Note: the PDK is modified. The flow below ran on IHP SG13G2 with a modified .lib file, in which the cells' delays, pin capacitances and power were randomly rescaled. The results are therefore not those of the original IHP SG13G2. The other PDK files (.lef, .gds, wire RC) are unchanged.

<file path="config.mk">
export PLATFORM = ihp-sg13g2
export DESIGN_NAME = demux_1_2
export DESIGN_NICKNAME = d
export VERILOG_FILES = /design/src/rtl/demux_1_2.sv
export SDC_FILE = /design/constraint.sdc
export NUM_CORES = 1
export LEC_CHECK = 0
export BUFFER_PORTS_ARGS = -buffer_cell sg13g2_buf_2
export CAP_MARGIN = 20
export CELL_PAD_IN_SITES_DETAIL_PLACEMENT = 2
export CELL_PAD_IN_SITES_GLOBAL_PLACEMENT = 2
export CORE_MARGIN = 25
export CORE_UTILIZATION = 35
export DETAILED_ROUTE_END_ITERATION = 10
export LIB_FILES = /design/modified/sg13g2_stdcell_typ_1p20V_25C.lib
export PLACE_DENSITY = 0.8
export SYNTH_ARGS = -nofsm -noshare
export SYNTH_HDL_FRONTEND = slang
export SYNTH_SLANG_ARGS = --single-unit
</file>
<file path="constraint.sdc">
create_clock -name clk -period 1.2 [get_ports clk]
set_clock_uncertainty 0.1 [all_clocks]
set_input_delay 0.12 -clock clk [delete_from_list [all_inputs] [get_ports clk]]
set_output_delay 0.12 -clock clk [all_outputs]
set_load 0.1 [all_outputs]
</file>
<file path="src/rtl/demux_1_2.sv">
// Registered 1-to-2 demultiplexer with valid/ready handshaking.
// Each output port owns a single-entry register so a stalled consumer never blocks the other port.
module demux_1_2 #(
    parameter int width = 5,
    parameter int cnt_w = 8
) (
    input  logic             clk,
    input  logic             reset_n,
    input  logic [width-1:0] in_data,
    input  logic             in_valid,
    input  logic             select,
    output logic             in_ready,
    output logic [width-1:0] out1_data,
    output logic             out1_valid,
    input  logic             out1_ready,
    output logic [width-1:0] out2_data,
    output logic             out2_valid,
    input  logic             out2_ready,
    output logic [cnt_w-1:0] cnt1,
    output logic [cnt_w-1:0] cnt2
);

    typedef enum logic {
        EMPTY = 1'b0,
        FULL  = 1'b1
    } port_state_t;

    port_state_t      st1_q, st2_q;
    logic [width-1:0] data1_q, data2_q;
    logic [cnt_w-1:0] cnt1_q, cnt2_q;

    logic avail1_s, avail2_s, accept1_s, accept2_s;

    // Port availability, producer handshake and per-port accept strobes
    always_comb begin
        avail1_s  = (st1_q == EMPTY) || out1_ready;
        avail2_s  = (st2_q == EMPTY) || out2_ready;
        if (select == 1'b1) begin
            in_ready = reset_n & avail2_s;
        end else begin
            in_ready = reset_n & avail1_s;
        end
        accept1_s = in_valid & in_ready & ~select;
        accept2_s = in_valid & in_ready & select;
    end

    // Port 1 FSM: an accept always wins over a drain, giving bubble-free replace
    always_ff @(posedge clk or negedge reset_n) begin
        if (!reset_n) begin
            st1_q   <= EMPTY;
            data1_q <= {width{1'b0}};
            cnt1_q  <= {cnt_w{1'b0}};
        end else begin
            case (st1_q)
                EMPTY: begin
                    if (accept1_s) begin
                        st1_q   <= FULL;
                        data1_q <= in_data;
                        cnt1_q  <= cnt1_q + {{(cnt_w-1){1'b0}}, 1'b1};
                    end
                end
                FULL: begin
                    if (accept1_s) begin
                        data1_q <= in_data;
                        cnt1_q  <= cnt1_q + {{(cnt_w-1){1'b0}}, 1'b1};
                    end else if (out1_ready) begin
                        st1_q <= EMPTY;
                    end
                end
                default: st1_q <= EMPTY;
            endcase
        end
    end

    // Port 2 FSM: same behaviour as port 1
    always_ff @(posedge clk or negedge reset_n) begin
        if (!reset_n) begin
            st2_q   <= EMPTY;
            data2_q <= {width{1'b0}};
            cnt2_q  <= {cnt_w{1'b0}};
        end else begin
            case (st2_q)
                EMPTY: begin
                    if (accept2_s) begin
                        st2_q   <= FULL;
                        data2_q <= in_data;
                        cnt2_q  <= cnt2_q + {{(cnt_w-1){1'b0}}, 1'b1};
                    end
                end
                FULL: begin
                    if (accept2_s) begin
                        data2_q <= in_data;
                        cnt2_q  <= cnt2_q + {{(cnt_w-1){1'b0}}, 1'b1};
                    end else if (out2_ready) begin
                        st2_q <= EMPTY;
                    end
                end
                default: st2_q <= EMPTY;
            endcase
        end
    end

    assign out1_valid = (st1_q == FULL);
    assign out2_valid = (st2_q == FULL);
    assign out1_data  = data1_q;
    assign out2_data  = data2_q;
    assign cnt1       = cnt1_q;
    assign cnt2       = cnt2_q;

endmodule
</file>
<file path="ihp-sg13g2_excerpts/config.mk">
# Some lines of ihp-sg13g2/config.mk
# A value set with ?= is a default, which the design's own settings replace.
export DONT_USE_CELLS += \
sg13g2_lgcp_1 \
sg13g2_sighold \
sg13g2_slgcp_1 \
sg13g2_dfrbp_2
export IO_PLACER_V ?= Metal2
export IO_PLACER_H ?= Metal3
export CORE_MARGIN ?= 17.5
export PLACE_DENSITY ?= 0.65
export MIN_ROUTING_LAYER    ?= Metal2
export MAX_ROUTING_LAYER    ?= Metal5
</file>
<file path="ihp-sg13g2_excerpts/tech.lef">
# Some lines of ihp-sg13g2/lef/sg13g2_tech.lef
LAYER Metal2
  TYPE ROUTING ;
  DIRECTION VERTICAL ;
  PITCH 0.48 ;
  WIDTH 0.20 ;
END Metal2
LAYER Metal3
  TYPE ROUTING ;
  DIRECTION HORIZONTAL ;
  PITCH 0.42 ;
  WIDTH 0.20 ;
END Metal3
LAYER Metal4
  TYPE ROUTING ;
  DIRECTION VERTICAL ;
  PITCH 0.48 ;
  WIDTH 0.20 ;
END Metal4
LAYER Metal5
  TYPE ROUTING ;
  DIRECTION HORIZONTAL ;
  PITCH 0.42 ;
  WIDTH 0.20 ;
END Metal5
# Some lines of ihp-sg13g2/lef/sg13g2_stdcell.lef
SITE CoreSite
  CLASS CORE ;
  SIZE 0.48 BY 3.78 ;
END CoreSite
</file>
<file path="ihp-sg13g2_excerpts/setRC.tcl">
# Some lines of ihp-sg13g2/setRC.tcl
# Resistance in kohm and capacitance in pF, per um of wire. Final timing uses extracted values instead.
set_layer_rc -layer Metal2 -resistance 2.53519E-03 -capacitance 1.69121E-04
set_layer_rc -layer Metal3 -resistance 1.54329E-03 -capacitance 1.82832E-04
set_layer_rc -layer Metal4 -resistance 6.31424E-04 -capacitance 1.66454E-04
set_layer_rc -layer Metal5 -resistance 6.84051E-04 -capacitance 8.57431E-05
set_wire_rc -signal -resistance 2.07259E-03 -capacitance 1.73072E-04
set_wire_rc -clock -resistance 2.48603E-03 -capacitance 1.44812E-04
</file>
<file path="ihp-sg13g2_excerpts/modified/cells.lib">
/* modified .lib (not the original values) */
/* An excerpt, not the whole library; the values are the modified ones that the flow read. Cells:
   for some kinds of gate, the type with the most total area after synthesis of the first run. Some
   cells of the worst setup path after synthesis of the first run are included. Delay tables are
   given for some arcs of that path, cut to the rows and columns near its slews and loads. Further
   tables are examples, with their first few index points only. Everything else is left out. */
/* /design/modified/sg13g2_stdcell_typ_1p20V_25C.lib (modified) */
library (sg13g2_stdcell_typ_1p20V_25C) {
  delay_model : table_lookup;
  capacitive_load_unit (1,pf);
  leakage_power_unit : "1pW";
  time_unit : "1ns";
  voltage_unit : "1V";
  nom_voltage : 1.2;
  power_lut_template (POWER_7x7ds1) {
    variable_1 : input_transition_time;
    variable_2 : total_output_net_capacitance;
  }
  lu_table_template (TIMING_DELAY_7x7ds1) {
    variable_1 : input_net_transition;
    variable_2 : total_output_net_capacitance;
  }
  power_lut_template (passive_POWER_7x1ds1) {
    variable_1 : input_transition_time;
  }
  cell (sg13g2_buf_2) {
    area : 9.072;
    pin (X) {
      direction : "output";
      function : "A";
      timing () {
        related_pin : "A";
        timing_sense : positive_unate;
        timing_type : combinational;
        cell_fall (TIMING_DELAY_7x7ds1) {
          index_1 ("0.0186, 0.0966");
          index_2 ("0.001, 0.0468");
          values ( \
            "0.0592163, 0.118891", \
            "0.0944088, 0.155345" \
          );
        }
      }
    }
    pin (A) {
      direction : "input";
      capacitance : 0.00214779;
      rise_capacitance : 0.00218366;
      fall_capacitance : 0.00211193;
    }
  }
  cell (sg13g2_buf_4) {
    area : 14.5152;
    cell_leakage_power : 246.268;
    pin (X) {
      direction : "output";
      function : "A";
    }
    pin (A) {
      direction : "input";
      capacitance : 0.00303576;
      rise_capacitance : 0.00316454;
      fall_capacitance : 0.00290699;
    }
  }
  cell (sg13g2_dfrbpq_1) {
    area : 48.9888;
    cell_leakage_power : 245.048;
    pin (Q) {
      direction : "output";
      function : "IQ";
      timing () {
        related_pin : "CLK";
        timing_sense : non_unate;
        timing_type : rising_edge;
        cell_fall (TIMING_DELAY_7x7ds1) {
          index_1 ("0.0186, 0.0966, 0.174");
          index_2 ("0.0648, 0.108, 0.18");
          values ( \
            "0.342979, 0.451956, 0.633216", \
            "0.386119, 0.494924, 0.67671", \
            "0.414845, 0.523646, 0.704861" \
          );
        }
      }
    }
    pin (CLK) {
      direction : "input";
      capacitance : 0.00246502;
      rise_capacitance : 0.00264272;
      fall_capacitance : 0.00225769;
      internal_power () {
        rise_power (passive_POWER_7x1ds1) {
          index_1 ("0.0186, 0.0966");
          values ( \
            "0.00607574, 0.00586328" \
          );
        }
      }
    }
    pin (D) {
      direction : "input";
      capacitance : 0.00126346;
      rise_capacitance : 0.00125448;
      fall_capacitance : 0.00127245;
    }
    pin (RESET_B) {
      direction : "input";
      capacitance : 0.00452713;
      rise_capacitance : 0.00453597;
      fall_capacitance : 0.00451976;
    }
    ff (IQ,IQN) {
      clear : "RESET_B'";
      clocked_on : "CLK";
      next_state : "D";
    }
  }
  cell (sg13g2_inv_1) {
    area : 5.4432;
    cell_leakage_power : 49.7725;
    pin (Y) {
      direction : "output";
      function : "!(A)";
      timing () {
        related_pin : "A";
        timing_sense : negative_unate;
        timing_type : combinational;
        cell_rise (TIMING_DELAY_7x7ds1) {
          index_1 ("0.0186, 0.0966, 0.174");
          index_2 ("0.001, 0.0234, 0.039");
          values ( \
            "0.0189195, 0.0781051, 0.117886", \
            "0.0366467, 0.117189, 0.158555", \
            "0.0455026, 0.148148, 0.194338" \
          );
        }
      }
    }
    pin (A) {
      direction : "input";
      capacitance : 0.00286745;
      rise_capacitance : 0.0029192;
      fall_capacitance : 0.00281571;
    }
  }
  cell (sg13g2_mux2_1) {
    area : 18.144;
    cell_leakage_power : 160.12;
    pin (X) {
      direction : "output";
      function : "(!S*A0)+(S*A1)";
      timing () {
        related_pin : "A0";
        timing_sense : positive_unate;
        timing_type : combinational;
        cell_fall (TIMING_DELAY_7x7ds1) {
          index_1 ("0.0186, 0.0966");
          index_2 ("0.001, 0.0234");
          values ( \
            "0.101073, 0.178481", \
            "0.133934, 0.212476" \
          );
        }
      }
      internal_power () {
        related_pin : "S";
        rise_power (POWER_7x7ds1) {
          index_1 ("0.0186, 0.0966, 0.174");
          index_2 ("0.001, 0.0234, 0.039");
          values ( \
            "0.00580913, 0.00605272, 0.00607032", \
            "0.00575068, 0.00598191, 0.00601928", \
            "0.00573071, 0.00591663, 0.00595605" \
          );
        }
      }
    }
    pin (A0) {
      direction : "input";
      capacitance : 0.00236347;
      rise_capacitance : 0.00239956;
      fall_capacitance : 0.00232737;
    }
    pin (A1) {
      direction : "input";
      capacitance : 0.00245192;
      rise_capacitance : 0.00248787;
      fall_capacitance : 0.00241597;
    }
    pin (S) {
      direction : "input";
      capacitance : 0.00429276;
      rise_capacitance : 0.0043321;
      fall_capacitance : 0.00425343;
    }
  }
  cell (sg13g2_nand2_1) {
    area : 7.2576;
    cell_leakage_power : 46.31;
    pin (Y) {
      direction : "output";
      function : "!(A*B)";
      timing () {
        related_pin : "A";
        timing_sense : negative_unate;
        timing_type : combinational;
        cell_rise (TIMING_DELAY_7x7ds1) {
          index_1 ("0.0186, 0.0966, 0.174");
          index_2 ("0.001, 0.0234, 0.039");
          values ( \
            "0.0243083, 0.0929405, 0.139203", \
            "0.046765, 0.138579, 0.186491", \
            "0.0579719, 0.17474, 0.228374" \
          );
        }
      }
    }
    pin (A) {
      direction : "input";
      capacitance : 0.0032611;
      rise_capacitance : 0.00330823;
      fall_capacitance : 0.00321397;
    }
    pin (B) {
      direction : "input";
      capacitance : 0.00336528;
      rise_capacitance : 0.00349851;
      fall_capacitance : 0.00323203;
    }
  }
  cell (sg13g2_nor2b_1) {
    area : 9.072;
    pin (Y) {
      direction : "output";
      function : "!(A+!B_N)";
      timing () {
        related_pin : "A";
        timing_sense : negative_unate;
        timing_type : combinational;
        cell_rise (TIMING_DELAY_7x7ds1) {
          index_1 ("0.0186, 0.0966");
          index_2 ("0.0648, 0.108");
          values ( \
            "0.39441, 0.635395", \
            "0.429281, 0.670694" \
          );
        }
      }
      timing () {
        related_pin : "B_N";
        timing_sense : positive_unate;
        timing_type : combinational;
        cell_fall (TIMING_DELAY_7x7ds1) {
          index_1 ("0.174, 0.3294, 0.6408");
          index_2 ("0.001, 0.0234, 0.039");
          values ( \
            "0.109662, 0.16413, 0.198216", \
            "0.137542, 0.194557, 0.228677", \
            "0.174748, 0.236366, 0.270924" \
          );
        }
      }
    }
    pin (A) {
      direction : "input";
      capacitance : 0.003362;
      rise_capacitance : 0.00344699;
      fall_capacitance : 0.00327702;
    }
    pin (B_N) {
      direction : "input";
      capacitance : 0.00260582;
      rise_capacitance : 0.00264055;
      fall_capacitance : 0.0025711;
    }
  }
  cell (sg13g2_nor4_1) {
    area : 10.8864;
    cell_leakage_power : 38.9071;
    pin (Y) {
      direction : "output";
      function : "!(A+B+C+D)";
    }
    pin (A) {
      direction : "input";
      capacitance : 0.00343476;
      rise_capacitance : 0.00339526;
      fall_capacitance : 0.00347425;
    }
    pin (B) {
      direction : "input";
      capacitance : 0.00345345;
      rise_capacitance : 0.00344295;
      fall_capacitance : 0.00346394;
    }
    pin (C) {
      direction : "input";
      capacitance : 0.00341818;
      rise_capacitance : 0.0034341;
      fall_capacitance : 0.00340225;
    }
    pin (D) {
      direction : "input";
      capacitance : 0.00325748;
      rise_capacitance : 0.00336313;
      fall_capacitance : 0.00315184;
    }
  }
  cell (sg13g2_xor2_1) {
    area : 14.5152;
    cell_leakage_power : 142.309;
    pin (X) {
      direction : "output";
      function : "(A^B)";
      timing () {
        related_pin : "A";
        timing_sense : non_unate;
        timing_type : combinational;
        cell_rise (TIMING_DELAY_7x7ds1) {
          index_1 ("0.0186, 0.0966, 0.174");
          index_2 ("0.001, 0.0234, 0.039");
          values ( \
            "0.0710587, 0.230707, 0.34005", \
            "0.105681, 0.270758, 0.380457", \
            "0.126868, 0.304472, 0.415089" \
          );
        }
      }
      internal_power () {
        related_pin : "B";
        rise_power (POWER_7x7ds1) {
          index_1 ("0.0186, 0.0966");
          index_2 ("0.001, 0.0234, 0.039");
          values ( \
            "0.00615989, 0.00579693, 0.00560928", \
            "0.0055558, 0.00550767, 0.00538643" \
          );
        }
      }
    }
    pin (A) {
      direction : "input";
      capacitance : 0.00528565;
      rise_capacitance : 0.00534856;
      fall_capacitance : 0.00522273;
    }
    pin (B) {
      direction : "input";
      capacitance : 0.00472476;
      rise_capacitance : 0.00479943;
      fall_capacitance : 0.00465009;
    }
  }
}
</file>
(results with the modified .lib)
---- Cells and area after synthesis of the first run, for the excerpt's cell types ----
instances and area
  cell type        number  area (µm²)
  dfrbpq_1         28      1,371.7
  mux2_1           11      199.6
  xor2_1           12      174.2
  nor4_1           9       98.0
  nand2_1          5       36.3
  buf_4            2       29.0
  nor2b_1          3       27.2
  inv_1            4       21.8
  buf_2            2       18.1
  other types (7)  20      214.1
  total            96      2,190.0

---- Cell delays on the worst setup path before layout of the first run ----
Ideal clock, no wire load.
launch
  kind .................................... flip-flop to output port
  clock arrival at the launching flip-flop .. 0.0000 ns
arc by arc
  cell type  timing arc  edges         input transition (ns)  load (pF)  arc delay (ns)
  dfrbpq_1   CLK -> Q    rise -> fall  0.0000                 0.1026     0.4280
  nor2b_1    B_N -> Y    fall -> fall  0.3591                 0.0021     0.1439
  buf_2      A -> X      fall -> fall  0.0306                 0.0360     0.1103
  mux2_1     A0 -> X     fall -> fall  0.0644                 0.0033     0.1283
  nor2b_1    A -> Y      fall -> rise  0.0385                 0.1000     0.5997
at the end point
  arrival time ............................ 1.4103 ns
  data required time ...................... 0.9800 ns
  slack ................................... -0.4303 ns

(results with the modified .lib)
==> out/qor.txt, run 1 <==
Worst EP required: 0.98 ns
CP Capture Type: output pin
area delta synth->final: 25.0%
Port Buf Inserts: 39
cts hold-fix bufs: 0
Hold Path Stages: 2
LEAKAGE: 147 nW
worst setup margin: 0.0872 ns
max-fanout violation count: 0
nets: 163
area share of the leading cell type in the synthesized netlist: 62.6%
fraction of layout cells with a size suffix above 1: 45.4%
clk buf depth: 2
Slew @ Worst Pin: 0.219 ns
grt ovf: 0
Die Ht: 129 µm
global placement routability congestion: 0.518
Num CTS Buffers: 5
die area: 16700 µm²
worst skew pair latency: 0.18 ns
number of global-route vias before repair: 953
initial DRC count: 38
antenna viol nets, final: 0
sequential share of the synthesized area: 62.6%
Tcrit/Tclk final: 92.7%
I/O pins: 40
Pins Over Slew Limit: 0
# rows: 20
Antenna Cells: 0
critical path launch point type: flip-flop
Metal3 usage: 5.93%
Cell Area, Synth: 2190 µm²
unrepaired setup endpoints after global routing: false
design area: 2740 µm²
top cells by count, synth: dfrbpq_1, xor2_1, mux2_1, nor4_1
drt wl/cell: 32.6 µm
Storage cell area: 1400 µm²
Power Density: 979 nW/µm²
Post-synth top flop: dfrbpq_1
via/cell ratio: 5.73
VDD IR-drop max: 0.00775 V
antenna violations before repair: 0
Multi-input gate area: 760 µm²
Metal4 GRT Util: 0%
arrival time at the worst endpoint: 0.89 ns
# H-tree levels: 2
pre-CTS setup slack: 0.0619 ns
All-Layer GR Usage: 4.18%
Chip Width: 129 µm
setup TNS: 0 ns
hold crit path type: primary input to flip-flop
tap cell count: 0
largest net degree at the start of global routing: 9
DR vias: 871
maxcap violations: 0
YS warnings: 1
min Tclk post-route: 1.11 ns
DP Wirelength: 4020 µm
outcome: completed
# setup viols final: 0
Area after DPL: 2610 µm²
Worst-path clk slew: 0.05 ns
first-pass GRT wire length: 7220 µm
WS Path Type: flip-flop to output pin
Post-Syn Area per Cell: 22.8 µm²
GR Util Metal2: 11.5%
CTS tree: done
Initial Util: 37.0%
gr busiest metal: Metal2
ranking of synthesized cells by area: dfrbpq_1, mux2_1, xor2_1
DR pass1 iterations: 4
slew margin rel.: 91.3%
Max Fclk: 899 MHz
gate count of the mapped netlist: 96
DRC: 0
syn nets: 107
leading area contributor after synthesis: dfrbpq_1
Core Region: 5910 µm²
Max FO, Critical Path: 4
Clock Tree Root: buf_4
Fin. Hold Viols: 0
# clock sinks: 28
depth of the most critical reg-to-reg path: 5
overall routed net length: 4950 µm
synthesis-stage register bit count: 28
Distinct cells, synth: 16
leading cell type by number of instances after synthesis: dfrbpq_1
# fillers: 376
==> critical path: stages (launching register included) <==
cell	delay (ns)
dfrbpq_2	0.22
nor2b_2	0.16
mux2_1	0.16
nor2b_2	0.04
buf_4	0.13
==> report_power, final <==
group | switching, mW | internal [mW]
Sequential | 0.166 | 0.907
Clock | 0.169 | 0.0966
Combinational | 1.14 | 0.198
==> logic make-up after synthesis <==
logic type    after synthesis  synth area share, %
simple gates               33                 14.5
mux                        11                 9.11
flops                      28                 62.6
xor+xnor                   16                 10.6
buf+inv                     8                 3.15
==> per-layer routing <==
layer	vias up	wire length, µm
Metal2	395	2960
Metal3	8	1960
Metal1	468	-
Metal4	0	37
Metal5	-	0
==> final timing paths <==
kind | end | start | slack [ns]
max | in_ready | out1_valid$_DFF_PN0_ | 0.09
min | out1_data[2]$_DFFE_PN0P_ | in_data[2] | 0.04
max reg2reg | cnt2[6]$_DFFE_PN0P_ | cnt2[3]$_DFFE_PN0P_ | 0.10
min reg2reg | cnt2[7]$_DFFE_PN0P_ | cnt2[7]$_DFFE_PN0P_ | 0.23
max in group asynchronous | cnt2[2]$_DFFE_PN0P_ | reset_n | 0.35
min in group asynchronous | cnt1[0]$_DFFE_PN0P_ | reset_n | 0.21
==> layout make-up <==
class | instances | area share, %
flip-flops and latches | 28 | 51.2
multi-input cells | 60 | 27.8
repair buffers | 53 | 17.1
clock buffers | 7 | 3.18
inverters | 4 | 0.795
==> state kept, by name, indices dropped and copies added (netlist names) <==
name	flops
cnt1	8
cnt2	8
out1_data	5
out2_data	5
out1_valid	1
out2_valid	1
==> metrics by stage <==
step	hold slack, ns	util (%)	total power [mW]	instances
2_1_floorplan	0.131	-	2.14	96
3_3_place_gp	0.206	44.0	2.38	141
3_5_place_dp	0.217	44.0	2.42	141
4_1_cts	0.0302	45.6	2.71	148
5_1_grt	0.0259	46.3	2.82	152
6_report	0.0384	46.3	2.68	152
==> repair_timing <==
action	in CTS	in global routing
setup buffers	0	4
pin swaps	0	1
setup endpoints to repair	1	4
cloned	0	0
resized for setup	2	1
==> cells in the final DEF (no fill, tap or decap), types with 3 or more instances in the layout <==
cell type,Yosys,final
nor3_1,5,5
xnor2_1,4,4
nand3_1,4,4
nand2_1,5,5
mux2_1,11,11
inv_1,4,4
buf_1,0,12
buf_2,2,42
dfrbpq_1,28,12
buf_4,2,6
nor4_1,9,9
xor2_1,12,12
nor2b_2,0,3
dfrbpq_2,0,16
Power figures use the tool's default switching activity.
==> run 2: changes to the inputs <==
--- a/config.mk
+++ b/config.mk
@@ -12,6 +12,7 @@
 export CORE_MARGIN = 25
 export CORE_UTILIZATION = 35
 export DETAILED_ROUTE_END_ITERATION = 10
+export GPL_TIMING_DRIVEN = 0
 export LIB_FILES = /design/modified/sg13g2_stdcell_typ_1p20V_25C.lib
 export PLACE_DENSITY = 0.8
 export SYNTH_ARGS = -nofsm -noshare
(results with the modified .lib)
==> out/qor.txt, run 2 (same netlist as run 1, synthesis figures left out) <==
outcome: completed
LEAKAGE: 139 nW (-5.4%)
arrival time at the worst endpoint: 0.95 ns (+0.06 ns)
cts hold-fix bufs: 0 (unchanged)
number of global-route vias before repair: 1012 (+6.2%)
# rows: 20 (unchanged)
antenna violations before repair: 0 (unchanged)
Clock Tree Root: buf_4
Max Fclk: 858 MHz (-4.5%)
VDD IR-drop max: 0.00725 V (-6.5%)
drt wl/cell: 32.9 µm (+0.86%)
Max FO, Critical Path: 5 (+1)
most common cell after layout, fill and taps aside: buf_2
CP Capture Type: output pin
Initial Util: 37.0% (unchanged)
initial DRC count: 52 (+37%)
Die Ht: 129 µm (unchanged)
worst setup margin: 0.0349 ns (-0.0523 ns)
commonest cells after routing, fill and taps aside: buf_2, dfrbpq_2, buf_1
Chip Width: 129 µm (unchanged)
pre-CTS setup slack: -0.595 ns (-0.657 ns)
Port Buf Inserts: 39 (unchanged)
DP Wirelength: 3890 µm (-3.3%)
total power: 2.72 mW (+1.6%)
antenna viol nets, final: 0 (unchanged)
via/cell ratio: 5.80 (+1.3%)
CTS tree: done
Fin. Hold Viols: 0 (unchanged)
Num CTS Buffers: 5 (unchanged)
worst-path cell chain: nor2b_2, buf_2, buf_8, mux2_1, nor2b_2, buf_8
DR vias: 952 (+9.3%)
Antenna Cells: 0 (unchanged)
slew margin rel.: 91.3% (about the same)
Tcrit/Tclk final: 97.1% (+4.4 points)
WS Path Type: flip-flop to output pin
overall routed net length: 5390 µm (+8.8%)
global placement routability congestion: 0.522 (+0.83%)
Pins Over Slew Limit: 0 (unchanged)
fraction of layout cells with a size suffix above 1: 52.4% (+7.0 points)
Worst-path clk slew: 0.04 ns (about the same)
# clock sinks: 28 (unchanged)
placed cell count: 144 (+2.1%)
first-pass GRT wire length: 7520 µm (+4.1%)
Critical-path top delay cell: dfrbpq_2
maxcap violations: 0 (unchanged)
clk buf depth: 2 (unchanged)
unrepaired setup endpoints after global routing: true
area delta synth->final: 37.9%
Core Region: 5910 µm² (unchanged)
Power Density: 901 nW/µm² (-8.0%)
DR pass1 iterations: 4 (unchanged)
min Tclk post-route: 1.17 ns (+0.0523 ns)
Worst EP required: 0.98 ns (about the same)
hold crit path type: primary input to flip-flop
critical path launch point type: flip-flop
I/O pins: 40 (unchanged)
# setup viols final: 0 (unchanged)
Slew @ Worst Pin: 0.218 ns (-0.000414 ns)
CP bufs+invs: 3 (+2)
Finished Layout Cells: 164 (+7.9%)
crit-path max cell delay: 0.21 ns (about the same)
Min Hold Slack: 0.0322 ns (-0.00617 ns)
# H-tree levels: 2 (unchanged)
tap cell count: 0 (unchanged)
Area after DPL: 2640 µm² (+1.4%)
All-Layer GR Usage: 4.40% (+0.22 points)
critical path's top delay family: buffers and inverters
max-fanout violation count: 0 (unchanged)
DRC: 0 (unchanged)
worst skew pair latency: 0.19 ns (about the same)
design area: 3020 µm² (+10%)
largest net degree at the start of global routing: 9 (unchanged)
grt ovf: 0 (unchanged)
die area: 16700 µm² (unchanged)
nets: 175 (+7.4%)
-- run 2: path summary, 6_finish.rpt --
path                            cells after the start                  endpoint                 start  slack (ns)
worst max register to register                      7  out1_data[1]$_DFFE_PN0P_  out1_valid$_DFF_PN0_        0.05
max in group asynchronous                           2       cnt2[1]$_DFFE_PN0P_               reset_n        0.68
worst min-delay path                                2  out1_data[2]$_DFFE_PN0P_            in_data[2]        0.03
worst max-delay path                                6                  in_ready  out1_valid$_DFF_PN0_        0.03
worst min register to register                      1       cnt1[7]$_DFFE_PN0P_   cnt1[7]$_DFFE_PN0P_        0.22
min in group asynchronous                           1      out1_valid$_DFF_PN0_               reset_n        0.05
-- run 2: layer usage --
| metal | share of wire, % | track usage, % | vias to the layer above | wire length, µm |
|---|---|---|---|---|
| Metal1 | - | - | 490 | - |
| Metal2 | 60 | 12.1 | 456 | 3210 |
| Metal3 | 40 | 6.23 | 6 | 2150 |
| Metal4 | 0.46 | 0 | 0 | 25 |
| Metal5 | 0 | 0 | - | 0 |
-- run 2: power by group --
group	switching, mW	total, mW	internal (mW)
combinational	1.16	1.37	0.212
clock	0.180	0.277	0.0967
sequential	0.165	1.07	0.907
-- run 2: area by class of cell --
type	count	area (µm²)
flip-flops and latches	28	1400
multi-input cells	60	826
inverters	4	21.8
clock buffers	7	87.1
plain buffers	4	61.7
repair buffers	61	624
fillers	353	2890
-- run 2: repair_timing --
item / in CTS / in global routing
pin swaps: 2 / 3
setup buffers: 5 / 9
setup endpoints to repair: 29 / 17
gates resized for setup: 20 / 6
-- run 2: through the flow --
step                      TNS [ns]  util [%]
after global placement       -1.97      43.6
final                            0      51.1
after CTS                        0      49.0
after floorplan            -0.0377         -
after global routing       -0.0959      51.1
after detailed placement    -14.35      44.7
-- run 2: worst reg2reg max path, delay by kind of cell, from the launching register on --
| kind | cells | stage delay (ns) |
|---|---|---|
| buffers and inverters | 4 | 0.38 |
| flip-flops | 1 | 0.21 |
| AND/OR/NAND/NOR | 2 | 0.17 |
| multiplexers | 1 | 0.16 |
==> run 3: changes to the inputs <==
==> config.mk (replaced) <==
export PLATFORM = ihp-sg13g2
export DESIGN_NAME = demux_1_2
export DESIGN_NICKNAME = d
export VERILOG_FILES = /design/src/rtl/demux_1_2.sv
export SDC_FILE = /design/constraint.sdc
export NUM_CORES = 1
export LEC_CHECK = 0
export CAP_MARGIN = 20
export CELL_PAD_IN_SITES_DETAIL_PLACEMENT = 2
export CELL_PAD_IN_SITES_GLOBAL_PLACEMENT = 2
export CORE_MARGIN = 25
export CORE_UTILIZATION = 35
export DETAILED_ROUTE_END_ITERATION = 10
export DONT_BUFFER_PORTS = 1
export GPL_TIMING_DRIVEN = 0
export LIB_FILES = /design/modified/sg13g2_stdcell_typ_1p20V_25C.lib
export PLACE_DENSITY = 0.69
export SYNTH_ARGS = -nofsm -noshare
export SYNTH_HDL_FRONTEND = slang
export SYNTH_SLANG_ARGS = --single-unit
(results with the modified .lib)
==> out/qor.txt, run 3 (same netlist as run 1, synthesis figures left out) <==
outcome: complete, but fails checks
failing checks: negative setup slack
CP bufs+invs: 1 (-2)
Initial Util: 37.0% (unchanged)
global placement routability congestion: 0.506 (-3.2%)
Slew @ Worst Pin: 0.520 ns (+0.302 ns)
initial DRC count: 23 (-56%)
critical path launch point type: flip-flop
slew margin rel.: 79.2% (-12 points)
Num CTS Buffers: 5 (unchanged)
maxcap violations: 0 (unchanged)
critical path depth: 4 (-2)
Metal2 Wirelength: 2730 µm (-15%)
# clock sinks: 28 (unchanged)
worst skew pair latency: 0.18 ns (about the same)
I/O pins: 40 (unchanged)
nets: 140 (-20%)
WS Path Type: flip-flop to output pin
Metal3 wire length: 2140 µm (-0.46%)
DP Wirelength: 3460 µm (-11%)
worst setup margin: -0.250 ns (-0.285 ns)
pre-CTS setup slack: -0.235 ns (+0.360 ns)
most common cell after layout, fill and taps aside: dfrbpq_2
min Tclk post-route: 1.45 ns (+0.285 ns)
Area after DPL: 2250 µm² (-15%)
top sig layer: Metal5
die area: 16700 µm² (unchanged)
All-Layer GR Usage: 4.03% (-0.37 points)
Max Fclk: 690 MHz (-20%)
DR pass1 iterations: 3 (-1)
first-pass GRT wire length: 6890 µm (-8.3%)
setup TNS: -1.51 ns (-1.51 ns)
max-fanout violation count: 0 (unchanged)
Antenna Cells: 0 (unchanged)
LEAKAGE: 146 nW (+5.6%)
Clock Tree Root: buf_4
final core occ: 47.3% (-3.8 points)
CP Capture Type: output pin
VDD IR-drop max: 0.00612 V (-16%)
Min Hold Slack: 0.0861 ns (+0.0539 ns)
depth of the most critical reg-to-reg path: 6 (-1)
Tcrit/Tclk final: 121% (+24 points)
# setup viols final: 23 (+23)
DR vias: 803 (-16%)
Fin. Hold Viols: 0 (unchanged)
Port Buf Inserts: 0 (-100%)
total power: 2.63 mW (-3.4%)
Finished Layout Cells: 129 (-21%)
fraction of layout cells with a size suffix above 1: 40.3% (-12 points)
largest net degree at the start of global routing: 29 (+20)
DRC: 0 (unchanged)
Chip Width: 129 µm (unchanged)
Worst-path clk slew: 0.05 ns (about the same)
unrepaired setup endpoints after global routing: true
Power Density: 940 nW/µm² (+4.3%)
tap cell count: 0 (unchanged)
Core Region: 5910 µm² (unchanged)
drt wl/cell: 37.9 µm (+15%)
hold crit path type: primary input to flip-flop
via/cell ratio: 6.22 (+7.2%)
clk buf depth: 2 (unchanged)
area delta synth->final: 27.8%
crit-path max cell delay: 0.36 ns (+0.15 ns)
Critical Path Most Common Cell: nor2b_2
arrival time at the worst endpoint: 1.23 ns (+0.28 ns)
# fillers: 360 (+2.0%)
overall routed net length: 4890 µm (-9.2%)
number of global-route vias before repair: 882 (-13%)
Critical-path top delay cell: dfrbpq_2
grt ovf: 0 (unchanged)
placed cell count: 100 (-31%)
Pins Over Slew Limit: 0 (unchanged)
Die Ht: 129 µm (unchanged)
Worst EP required: 0.98 ns (about the same)
antenna violations before repair: 0 (unchanged)
worst-path cell chain: nor2b_2, buf_8, mux2_1, nor2b_2
Hold Path Stages: 4 (+2)
Multi-input gate area: 898 µm² (+8.8%)
CTS tree: done
design area: 2800 µm² (-7.4%)
Storage cell area: 1400 µm² (unchanged)
antenna viol nets, final: 0 (unchanged)
Max FO, Critical Path: 2 (-3)
WL Metal4: 18 µm (-28%)
critical path's top delay family: simple AND/OR/NAND/NOR gates
# rows: 20 (unchanged)
# H-tree levels: 2 (unchanged)
commonest cells after routing, fill and taps aside: dfrbpq_2, buf_1, xor2_1, dfrbpq_1, mux2_1
-- run 3: routing by layer --
layer | vias up | GRT usage, %
Metal1 | 418 | -
Metal2 | 376 | 10.4
Metal3 | 7 | 6.19
Metal5 | - | 0
Metal4 | 2 | 0
-- run 3: worst min-delay path: stages --
cell and delay, ns:
nand3b_1 0.03, buf_4 0.08, nor4_2 0.04, xor2_1 0.06
-- run 3: area by class of cell --
class | instances | share of cell area (%)
Buffer | 2 | 1.04
Clock buffer | 7 | 3.11
Inverter | 4 | 0.778
Multi-Input combinational cell | 60 | 32.1
Sequential cell | 28 | 50.1
Timing Repair Buffer | 28 | 12.9
-- run 3: repair_timing --
item,in CTS,in global routing
setup buffers,9,5
endpoints found under the hold margin,38,0
gates resized for setup,15,19
hold buffers,6,0
endpoints found under the setup margin,20,28
cloned,0,0
pin swaps,4,8
-- run 3: path summary, 6_finish.rpt --
check | start | to | slack, ns
max | out1_valid$_DFF_PN0_ | in_ready | -0.25
min | reset_n | cnt1[7]$_DFFE_PN0P_ | 0.09
max reg2reg | out2_valid$_DFF_PN0_ | cnt2[6]$_DFFE_PN0P_ | -0.09
min reg2reg | cnt2[4]$_DFFE_PN0P_ | cnt2[4]$_DFFE_PN0P_ | 0.43
max in group asynchronous | reset_n | out2_data[0]$_DFFE_PN0P_ | 0.15
min in group asynchronous | reset_n | cnt1[4]$_DFFE_PN0P_ | 0.53
-- run 3: report_power, final --
group	switching, mW	total (mW)	internal [mW]
Clock	0.177	0.274	0.0967
Sequential	1.12	2.03	0.910
Combinational	0.184	0.326	0.143
